--- src/rtl/cdm16_irq_pkg.sv ---
// Shared constants for the cdm16 interrupt controller: register offsets and
// the source-count limit used by the elaboration checks.
package cdm16_irq_pkg;

  // Byte offsets of the registers from BASE_ADDR
  localparam logic [3:0] REG_PEND   = 4'h0;
  localparam logic [3:0] REG_MASK   = 4'h2;
  localparam logic [3:0] REG_MODE   = 4'h4;
  localparam logic [3:0] REG_ACTIVE = 4'h6;
  localparam logic [3:0] REG_SWSET  = 4'h8;

  // Registers are 16 bits wide and int_vec offsets use a 4-bit index
  function automatic int max_nsrc();
    return 16;
  endfunction

endpackage

--- src/rtl/cdm16_irq_ctrl_if.sv ---
// cdm16 memory-bus signals seen by a memory-mapped responder.
interface cdm16_irq_ctrl_if;
  logic [15:0] bus_address;
  logic        bus_mem;
  logic        bus_data;
  logic        bus_read;
  logic        bus_word;
  logic [15:0] bus_wdata;
  logic [15:0] bus_rdata;
  logic        bus_rdata_en;

  modport master (
    output bus_address, bus_mem, bus_data, bus_read, bus_word, bus_wdata,
    input  bus_rdata, bus_rdata_en
  );

  modport slave (
    input  bus_address, bus_mem, bus_data, bus_read, bus_word, bus_wdata,
    output bus_rdata, bus_rdata_en
  );
endinterface

--- src/rtl/cdm16_irq_prio_enc.sv ---
// Fixed-priority encoder: lowest set index wins.
module cdm16_irq_prio_enc #(
  parameter int N = 8
) (
  input  logic [N-1:0] req,
  output logic         any,
  output logic [3:0]   idx
);

  // Scan from the top so the lowest set bit is the last assignment
  always_comb begin
    any = |req;
    idx = 4'd0;
    for (int i = N - 1; i >= 0; i--) begin
      if (req[i]) idx = 4'(i);
    end
  end

endmodule

--- src/rtl/cdm16_irq_ctrl.sv ---
// cdm16 interrupt controller: synchronises external requests, latches them
// (edge) or follows them (level), masks, prioritises and presents a vector to
// the CPU. Also a memory-mapped register block on the cdm16 data bus.
module cdm16_irq_ctrl
  import cdm16_irq_pkg::*;
#(
  parameter int          NSRC      = 8,
  parameter logic [15:0] BASE_ADDR = 16'hFF00,
  parameter logic [5:0]  VEC_BASE  = 6'd16
) (
  input  logic            input_clock,
  input  logic            reset,
  input  logic [NSRC-1:0] src_irq,
  cdm16_irq_ctrl_if.slave bus,
  output logic            irq,
  output logic [5:0]      int_vec,
  input  logic            iack
);

  generate
    if (NSRC < 1 || NSRC > max_nsrc()) begin : g_bad_nsrc
      $error("cdm16_irq_ctrl: NSRC must be 1..16");
    end
    if (BASE_ADDR[3:0] != 4'h0) begin : g_bad_base
      $error("cdm16_irq_ctrl: BASE_ADDR must be 16-byte aligned");
    end
    if (int'(VEC_BASE) + NSRC - 1 > 63) begin : g_bad_vec
      $error("cdm16_irq_ctrl: VEC_BASE+NSRC-1 exceeds 63");
    end
  endgenerate

  // Bits at or above NSRC are forced to zero everywhere
  localparam logic [15:0] VALID = 16'((32'd1 << NSRC) - 32'd1);

  logic [15:0] sync0_q, sync1_q, s_q;
  logic [15:0] pend_q, mask_q, mode_q;
  logic        iack_q;

  logic [15:0] pend_d, mask_d, mode_d;
  logic [15:0] src16, s, rise, pend_vis, req;
  logic [15:0] wdat, wmsk, wbits, w1c, sw, iack_clr, word_rd;
  logic [2:0]  ridx;
  logic        hit, wr, wr_pend, wr_mask, wr_mode, wr_swset, iack_pulse;
  logic        enc_any;
  logic [3:0]  enc_idx;
  logic [15:0] active;

  assign src16 = 16'(src_irq);
  assign s     = sync1_q;
  assign rise  = s & ~s_q;

  // Edge bits come from the latch; level bits follow the synchronised line
  assign pend_vis = (pend_q & mode_q) | (s & ~mode_q);
  assign req      = pend_vis & mask_q;

  cdm16_irq_prio_enc #(.N(NSRC)) u_prio (
    .req (req[NSRC-1:0]),
    .any (enc_any),
    .idx (enc_idx)
  );

  assign irq     = enc_any;
  assign int_vec = enc_any ? (VEC_BASE + {2'b00, enc_idx}) : 6'd0;
  assign active  = {irq, 9'b0, int_vec};

  // Bus decode
  assign hit      = bus.bus_mem & bus.bus_data &
                    (bus.bus_address[15:4] == BASE_ADDR[15:4]);
  assign wr       = hit & ~bus.bus_read;
  assign ridx     = bus.bus_address[3:1];
  assign wr_pend  = wr & (ridx == REG_PEND[3:1]);
  assign wr_mask  = wr & (ridx == REG_MASK[3:1]);
  assign wr_mode  = wr & (ridx == REG_MODE[3:1]);
  assign wr_swset = wr & (ridx == REG_SWSET[3:1]);

  // Lane write data and byte mask; byte writes always carry data in wdata[7:0]
  always_comb begin
    if (bus.bus_word) begin
      wdat = bus.bus_wdata;
      wmsk = 16'hFFFF;
    end else if (bus.bus_address[0]) begin
      wdat = {bus.bus_wdata[7:0], 8'h00};
      wmsk = 16'hFF00;
    end else begin
      wdat = {8'h00, bus.bus_wdata[7:0]};
      wmsk = 16'h00FF;
    end
  end

  assign wbits = wdat & wmsk;

  // Register read mux, byte reads returned in the low byte
  always_comb begin
    word_rd = 16'h0000;
    case (ridx)
      REG_PEND[3:1]:   word_rd = pend_vis;
      REG_MASK[3:1]:   word_rd = mask_q;
      REG_MODE[3:1]:   word_rd = mode_q;
      REG_ACTIVE[3:1]: word_rd = active;
      default:         word_rd = 16'h0000;
    endcase
    if (!hit)                  bus.bus_rdata = 16'h0000;
    else if (bus.bus_word)     bus.bus_rdata = word_rd;
    else if (bus.bus_address[0]) bus.bus_rdata = {8'h00, word_rd[15:8]};
    else                       bus.bus_rdata = {8'h00, word_rd[7:0]};
  end

  assign bus.bus_rdata_en = hit & bus.bus_read;

  // One clear per rising IAck, aimed at whichever source is presented now
  assign iack_pulse = iack & ~iack_q;
  assign iack_clr   = (iack_pulse & enc_any) ? (16'd1 << enc_idx) : 16'h0000;
  assign w1c        = wr_pend  ? wbits : 16'h0000;
  assign sw         = wr_swset ? wbits : 16'h0000;

  // Next state of the software-visible registers
  always_comb begin
    mask_d = wr_mask ? (((mask_q & ~wmsk) | wbits) & VALID) : mask_q;
    mode_d = wr_mode ? (((mode_q & ~wmsk) | wbits) & VALID) : mode_q;
    // Latch only for bits that are edge both now and next; a level->edge
    // switch therefore starts from a clear latch. Sets are OR'd last so they
    // win over W1C and IAck in the same edge.
    pend_d = VALID & mode_q & mode_d &
             ((pend_q & ~w1c & ~iack_clr) | rise | sw);
  end

  // All state: synchroniser, edge history, registers, IAck history
  always_ff @(posedge input_clock) begin
    if (reset) begin
      sync0_q <= '0;
      sync1_q <= '0;
      s_q     <= '0;
      pend_q  <= '0;
      mask_q  <= '0;
      mode_q  <= '0;
      iack_q  <= 1'b0;
    end else begin
      sync0_q <= src16;
      sync1_q <= sync0_q;
      s_q     <= sync1_q;
      pend_q  <= pend_d;
      mask_q  <= mask_d;
      mode_q  <= mode_d;
      iack_q  <= iack;
    end
  end

endmodule

--- src/flat_wrapper.sv ---
// flat-port wrapper written by rule: the top's interface ports become plain ports
module cdm16_irq_ctrl_flat import cdm16_irq_pkg::*;
#(
  parameter int          NSRC      = 8,
  parameter logic [15:0] BASE_ADDR = 16'hFF00,
  parameter logic [5:0]  VEC_BASE  = 6'd16
)
  (input_clock, reset, src_irq, irq, int_vec, iack, bus_bus_address, bus_bus_mem, bus_bus_data, bus_bus_read, bus_bus_word, bus_bus_wdata, bus_bus_rdata, bus_bus_rdata_en);
  cdm16_irq_ctrl_if bus_i ();
  input  logic input_clock;
  input  logic reset;
  input  logic [NSRC-1:0] src_irq;
  output logic irq;
  output logic [5:0] int_vec;
  input  logic iack;
  input wire logic [$bits(bus_i.bus_address)-1:0] bus_bus_address;
  input wire logic [$bits(bus_i.bus_mem)-1:0] bus_bus_mem;
  input wire logic [$bits(bus_i.bus_data)-1:0] bus_bus_data;
  input wire logic [$bits(bus_i.bus_read)-1:0] bus_bus_read;
  input wire logic [$bits(bus_i.bus_word)-1:0] bus_bus_word;
  input wire logic [$bits(bus_i.bus_wdata)-1:0] bus_bus_wdata;
  output wire logic [$bits(bus_i.bus_rdata)-1:0] bus_bus_rdata;
  output wire logic [$bits(bus_i.bus_rdata_en)-1:0] bus_bus_rdata_en;
  assign bus_i.bus_address = bus_bus_address;
  assign bus_i.bus_mem = bus_bus_mem;
  assign bus_i.bus_data = bus_bus_data;
  assign bus_i.bus_read = bus_bus_read;
  assign bus_i.bus_word = bus_bus_word;
  assign bus_i.bus_wdata = bus_bus_wdata;
  assign bus_bus_rdata = bus_i.bus_rdata;
  assign bus_bus_rdata_en = bus_i.bus_rdata_en;
  cdm16_irq_ctrl #(.NSRC(NSRC), .BASE_ADDR(BASE_ADDR), .VEC_BASE(VEC_BASE)) u_core (.input_clock(input_clock), .reset(reset), .src_irq(src_irq), .bus(bus_i), .irq(irq), .int_vec(int_vec), .iack(iack));
endmodule
--- config.mk ---
export PLATFORM = asap7
export DESIGN_NAME = cdm16_irq_ctrl_flat
export DESIGN_NICKNAME = d
export VERILOG_FILES = /design/src/rtl/cdm16_irq_pkg.sv /design/src/rtl/cdm16_irq_ctrl_if.sv /design/src/rtl/cdm16_irq_prio_enc.sv /design/src/rtl/cdm16_irq_ctrl.sv /design/src/flat_wrapper.sv
export SDC_FILE = /design/constraint.sdc
export NUM_CORES = 1
export LEC_CHECK = 0
export BUFFER_PORTS_ARGS = -buffer_cell BUFx3_ASAP7_75t_R
export CAP_MARGIN = 25
export CORE_MARGIN = 2
export CORE_UTILIZATION = 45
export CORNER = TC
export DETAILED_ROUTE_END_ITERATION = 7
export PLACE_DENSITY = 0.69
export SYNTH_ARGS = -nofsm -noshare
export SYNTH_HDL_FRONTEND = slang
export SYNTH_SLANG_ARGS = --single-unit
--- constraint.sdc ---
# times in ps, capacitances in fF
create_clock -name input_clock -period 430 [get_ports input_clock]
set_clock_uncertainty 15 [all_clocks]
set_input_delay 21.5 -clock input_clock [delete_from_list [all_inputs] [get_ports input_clock]]
set_output_delay 21.5 -clock input_clock [all_outputs]
set_load 0.5 [all_outputs]
Word level (Yosys, flattened, before mapping)
Cells that the tools add are included.

Divide/modulo/power cells: 0. Bitwise operators: 33. Mux-type cells: 21. $lt $le $gt $ge: 0. Multiply operators: 0. Reduce and logical (&&, ||, !) cells: 2. Eq/ne operators: 5. Shifts and indexed selects: 1. Add/subtract/negate cells: 1.

Operators by type and width (number): 2-to-1 mux 16 bit (10); AND 16 bit (7); NOT 16 bit (4); case mux 16 bit (4 select lines) (1); OR 16 bit (3); 2-to-1 mux 4 bit (7); AND 8 bit (3); AND 8 x 16 -> 16 bit (1); OR 8 bit (2); left shift 1 x 4 -> 16 bit, first input constant (1); == test 12 bit, second input constant (1); AND 1 bit (10); 2-to-1 mux 8 bit (1); NOT 8 bit (1); OR reduction 8 bit (1); adder 5 x 4 -> 6 bit, first input constant (1); == test 3 x 2 -> 1 bit, second input constant (2); 2-to-1 mux 6 bit (1); == test 3 x 1 -> 1 bit, second input constant (1); == test 3 bit, second input constant (1); zero test 3 bit (1); 2-to-1 mux 3 bit (1); NOT 1 bit (2).

Word-level logic and storage cells: 71. Bits of input ports: 47. Bits in read-only memories: 0. RAM bits: 0. Bits in registers: 89. Output and inout bits: 24. Memories kept: 0. Latch bits: 0.

Longest topological paths before layout
Gate-level depths: netlist (run 1).

Depth in word-level cells: 19. Mapped depth: 8. Mapped depth without buffers: 6.

Cells and area by module
A second synthesis (run 1) with hierarchy kept.

Cell total of the unflattened synthesis: 323. Area total of the unflattened synthesis: 39.045 um^2.

By module, submodules not included: cdm16_irq_ctrl (instances 1, area each 37.500 um^2, cells each 304); cdm16_irq_prio_enc (instances 1, area each 1.545 um^2, cells each 19).

==> results of run 1 <==
-- tightest hold or removal path: cells and delay by family --
| kind | cells | cell delay [ps] |
|---|---|---|
| buffers and inverters | 3 | 53 |
| AO/OA/AOI/OAI | 1 | 23 |
-- per-layer routing --
layer | routed length, um | track usage | vias to the layer above
M3 | 420 | 0.120 | 182
M7 | 0 | 0 | -
M4 | 88 | 0.0198 | 32
M5 | 30 | 0.0151 | 0
M6 | 0 | 0 | 0
M1 | - | - | 1264
M2 | 379 | 0.141 | 1653
-- how the worst min path moves through the flow --
stage	from	slack (ps)	endpoint
3_5_place_dp	src_irq[2]	28	u_core.sync0_q[2]
4_1_cts	iack	0.1	u_core.iack_q
2_1_floorplan	src_irq[1]	13	u_core.sync0_q[1]
3_3_place_gp	src_irq[1]	28	u_core.sync0_q[1]
6_report	reset	2	u_core.mode_q[6]
5_1_grt	bus_bus_wdata[5]	1	u_core.pend_q[5]
-- cells in the mapped netlist (all sizes together), types with 2 or more instances --
cell type,count,area [um2]
NAND2,15,1.31
AO22,5,0.656
NOR2,30,2.62
OAI22,2,0.292
AO221,4,0.583
BUF,20,1.53
OR2,10,0.875
DFFHQN,49,14.3
OA21,18,1.84
AND5,4,0.991
INV,32,1.40
AOI21,7,0.816
AO21,10,0.875
AOI211,9,1.57
AOI221,3,0.612
AND3,11,0.962
OR4,2,0.204
OA211,16,1.87
OA222,7,1.22
NAND3,3,0.612
AND4,9,1.01
AND2,31,2.77
OR3,7,0.612
-- cell type report --
type | instances | area (um2) | area share
well taps | 68 | 1.98 | 0.0396
repair buffers | 105 | 8.46 | 0.169
tie cells | 9 | 0.394 | 0.00785
inverters | 32 | 1.40 | 0.0279
clock buffers | 8 | 0.948 | 0.0189
multi-input cells | 205 | 22.7 | 0.452
flip-flops and latches | 49 | 14.3 | 0.285
-- power breakdown --
| part | internal (mW) | leakage (nW) | switching, mW | total, mW |
|---|---|---|---|---|
| registers | 0.136 | 10.9 | 0.00171 | 0.137 |
| logic | 0.0182 | 34.9 | 0.0147 | 0.0329 |
| clock network | 0.0394 | 1.19 | 0.0436 | 0.0830 |
| total | 0.193 | 46.9 | 0.0600 | 0.253 |
-- through the flow --
step                      std cells  hold slack, ps  area (um2)  worst slack (ps)  total power, mW
after floorplan                 315            12.5        40.3               131            0.158
after global placement          418            27.8        45.5               100            0.168
after detailed placement        418            27.9        45.5              98.6            0.169
after CTS                       472           0.108        49.8              25.1            0.253
after global routing            476            1.16        50.1              12.0            0.260
final                           476            2.38        50.1              23.5            0.253
-- flip-flops by register name, indices dropped and copies added (netlist names) --
name / flops
u_core.mask_q: 8
u_core.mode_q: 8
u_core.sync0_q: 8
u_core.pend_q: 8
u_core.s_q: 8
u_core.s: 8
u_core.iack_q: 1
-- cell families after synthesis --
group	Yosys count	share of synthesized area
other	1	0.00110
AND/OR/NAND/NOR	122	0.300
AO/OA/AOI/OAI	83	0.268
buffers and inverters	52	0.0734
flip-flops	49	0.358
-- what timing repair did --
item | in CTS | in global routing
hold endpoints to repair | 49 | 4
gates resized for setup | 0 | 0
setup endpoints to repair | 0 | 0
hold buffers | 46 | 4
==> impl_metrics.tcl, run 1 <==
set metrics [dict create \
    rsz0062_at_grt "no" \
    final-hold-violation-count 0 \
    r2r-end "u_core.pend_q[4]" \
    cp.required_ps 394 \
    leakage_nw 46.9 \
    slowest_delay_ps 72 \
    crit_path_frequent_cell "OA21x2" \
    reg2regPathDepth 6 \
    cp_slowest_cell "DFFHQNx1" \
    cp-endpoint "bus_bus_rdata[0]" \
    firstDrtPassIters 4 \
    cts_made_buffers 5 \
    worst_pin_slew_ps 130 \
    peakVddDrop_v 0.00199 \
    layout-drive-gt1-share 0.505 \
    clk_pin_slew_ps 47 \
    fin_tns_setup_ps 0 \
    ant_nets 0 \
    grt_pass1_wl_um 1430 \
    cts_max_level 2 \
    wl_per_cell_um 1.93 \
    whs_path_depth 4 \
    ys_ff_latch 49 \
    ios 71 \
    synth_flop_cell "DFFHQNx1" \
    synth_seq_area_share 0.358 \
    cts_tree "built" \
    critPathMaxFanout 7 \
    wl_um 918 \
    synthArstFlopShare 0 \
    mostFrequentLayoutCells "BUFx2, BUFx3, DFFHQNx1" \
    die_h_um 13.4 \
    cp_num_cells 7 \
    yosysUniqueCellTypes 31 \
    nFillCells 499 \
    fp-row-count 34 \
    hold_class "in2reg" \
    finalCritPeriodShare 0.945 \
    port-buffer-count 53 \
    drt_iter0_drc 56 \
    max_freq_mhz 2460 \
    n_antenna_cell 0 \
    grt_max_degree 26 \
    layout.nets 454 \
    cp-end-kind "output port" \
    netlist_instances 307 \
    final_common_cell "BUFx2" \
    period_minus_slack_ps 407 \
    cts_sinks 49 \
    status "finished, final reports clean" \
    setup_violations 0 \
    cellPowerDensity_mw_per_mm2 5050 \
    worst_setup_path_start_kind "flop" \
    critPathTopFamily "compound AO/OA/AOI/OAI gates" \
    avgSynthCellArea_um2 0.130 \
    cp_data_arrival_time_ps 370 \
    synth_area_um2 39.9 \
    finalMaxSlewViolations 0 \
    cts_root_buffer "BUFx2" \
    post-cts-setup-buffers 0 \
    start_util 0.465 \
    ctsLongestPathBuffers 2 \
    r2r_start "u_core.mode_q[2]" \
    viasPerCell 6.58 \
    crit_chain "INVx1 -> AOI211x1 -> OR4x1 -> OA21x2 -> OA211x2 -> OA21x2 -> BUFx3" \
    gp_congestion 0.571 \
    hpwlAfterDp_um 661 \
    maxCapViolations 0 \
    critPathBufInv 2 \
    fin_util 0.584 \
    vias 3131 \
    worstSkewPairLatency_ps 58 \
    die_area_um2 180 \
    slew_headroom 0.592 \
    rrSetupSlack_ps 128 \
    grt_overflow 0 \
    coreArea_um2 85.8 \
    grt_use_total 0.0610 \
    crit_path_start "u_core.mode_q[2]" \
    die_w_um 13.4 \
    critPathKind "reg2out" \
    grt_pass1_vias 2856 \
    yosys_warnings 1 \
    route.detailed.drc 0 \
    syn_to_final_growth_pct 25.6 \
]
Power figures use the tool's default switching activity.
==> run 2, diff against run 1 <==
--- a/config.mk
+++ b/config.mk
@@ -7,11 +7,14 @@
 export LEC_CHECK = 0
 export BUFFER_PORTS_ARGS = -buffer_cell BUFx3_ASAP7_75t_R
 export CAP_MARGIN = 25
+export CELL_PAD_IN_SITES_DETAIL_PLACEMENT = 1
+export CELL_PAD_IN_SITES_GLOBAL_PLACEMENT = 1
+export CORE_ASPECT_RATIO = 0.6
 export CORE_MARGIN = 2
 export CORE_UTILIZATION = 45
 export CORNER = TC
 export DETAILED_ROUTE_END_ITERATION = 7
-export PLACE_DENSITY = 0.69
+export PLACE_DENSITY_LB_ADDON = 0.1
 export SYNTH_ARGS = -nofsm -noshare
 export SYNTH_HDL_FRONTEND = slang
 export SYNTH_SLANG_ARGS = --single-unit
==> impl_metrics.tcl, run 2 (synthesis gave the netlist of run 1 again) <==
set metrics [dict create \
    viasPerCell 7.04 \
    peakVddDrop_v 0.00159 \
    nFillCells 642 \
    grt_max_degree 17 \
    cts_resized 0 \
    start_util 0.470 \
    seq_area_um2 14.3 \
    die_area_um2 183 \
    final-hold-violation-count 0 \
    max_freq_mhz 2480 \
    grt_pass1_vias 3034 \
    fp-row-count 26 \
    mostFrequentLayoutCells "BUFx3, DFFHQNx1, BUFx2" \
    slew_headroom 0.596 \
    setup_violations 0 \
    finalCritPeriodShare 0.939 \
    cts_sinks 49 \
    worstSkewPairLatency_ps 60 \
    route.detailed.drc 0 \
    status "finished, final reports clean" \
    die_w_um 16.2 \
    firstDrtPassIters 3 \
    grt_use_total 0.0697 \
    grt_pass1_wl_um 1600 \
    fin_tns_setup_ps 0 \
    layout-drive-gt1-share 0.498 \
    worst_pin_slew_ps 129 \
    final_area_um2 49.2 \
    ctsLongestPathBuffers 2 \
    finalMaxSlewViolations 0 \
    cp_data_arrival_time_ps 367 \
    coreArea_um2 84.9 \
    drt_iter0_drc 71 \
    cts_root_buffer "BUFx4" \
    period_minus_slack_ps 404 \
    gp_congestion 0.562 \
    wl_um 1040 \
    vias 3196 \
    post-place-ws_ps 93.5 \
    place_area_um2 45.1 \
    final_common_cell "BUFx3" \
    n_antenna_cell 0 \
    cts_made_buffers 5 \
    cts_tree "built" \
    maxCapViolations 0 \
    worst_setup_path_start_kind "flop" \
    cts_max_level 2 \
    rrSetupSlack_ps 132 \
    rsz0062_at_grt "no" \
    syn_to_final_growth_pct 23.2 \
    cp-end-kind "output port" \
    clk_pin_slew_ps 28 \
    ios 71 \
    layout.nets 448 \
    cp.required_ps 394 \
    die_h_um 11.3 \
    postLayoutSetupSlackWorst_ps 26.3 \
    port-buffer-count 53 \
    ant_nets 0 \
    multiInputGateArea_um2 22.7 \
    hold_class "in2reg" \
    grt_overflow 0 \
    critPathMaxFanout 7 \
    wl_per_cell_um 2.29 \
    leakage_nw 46.4 \
    hpwlAfterDp_um 741 \
    cellPowerDensity_mw_per_mm2 5130 \
    critPathKind "reg2out" \
]
-- run 2: cell count changes in the layout (fill, tap and decap cells not counted) --
cell and delta:
INVx6 +1, BUFx10 +1, BUFx2 -12, BUFx24 -1, BUFx4 +5
-- run 2: worst paths after layout --
| kind | cells after the start | endpoint | from |
|---|---|---|---|
| worst min-delay path | 4 | u_core.iack_q | iack |
| worst max-delay path | 7 | bus_bus_rdata[0] | u_core.mode_q[2] |
| worst min register to register | 1 | u_core.s[0] | u_core.sync0_q[0] |
| worst max register to register | 6 | u_core.pend_q[4] | u_core.mode_q[2] |
-- run 2: layout make-up --
| type | instances | share of cell area |
|---|---|---|
| Clock buffer | 7 | 0.0160 |
| Clock inverter | 1 | 0.00237 |
| Inverter | 32 | 0.0285 |
| Multi-Input combinational cell | 205 | 0.461 |
| Sequential cell | 49 | 0.291 |
| Tap cell | 52 | 0.0308 |
| Timing Repair Buffer | 99 | 0.163 |
| Tie cell | 9 | 0.00800 |
-- run 2: layer usage --
layer	wire length, um	up-vias	global-route usage
M2	453	1711	0.166
M7	0	-	0
M3	440	192	0.127
M5	40	0	0.0198
M6	0	0	0
M1	-	1252	-
M4	106	41	0.0257
-- run 2: per-stage QoR --
stage | instances | utilization | power [mW] | hold slack, ps
after detailed placement | 402 | 0.531 | 0.169 | 28.0
final | 454 | 0.579 | 0.252 | 3.00
after floorplan | 315 | - | 0.158 | 12.5
after global routing | 454 | 0.579 | 0.258 | 0.740
after CTS | 454 | 0.579 | 0.252 | 1.97
after global placement | 402 | 0.531 | 0.169 | 27.8
-- run 2: what timing repair did --
action | CTS | global route
hold endpoints to repair | 48 | 0
hold buffers | 44 | 0
setup buffers | 0 | 0
-- run 2: critical path, cell delays in order (launching register included) --
cell and delay (ps):
DFFHQNx1 66, INVx1 23, AOI211x1 49, OR4x1 57, OA21x2 32, OA211x2 37, OA21x2 25, BUFx3 18
-- run 2: report_power, final --
| group | switching (mW) | total (mW) | internal [mW] |
|---|---|---|---|
| sequential | 0.00178 | 0.138 | 0.136 |
| clock | 0.0467 | 0.0816 | 0.0349 |
| combinational | 0.0151 | 0.0326 | 0.0175 |
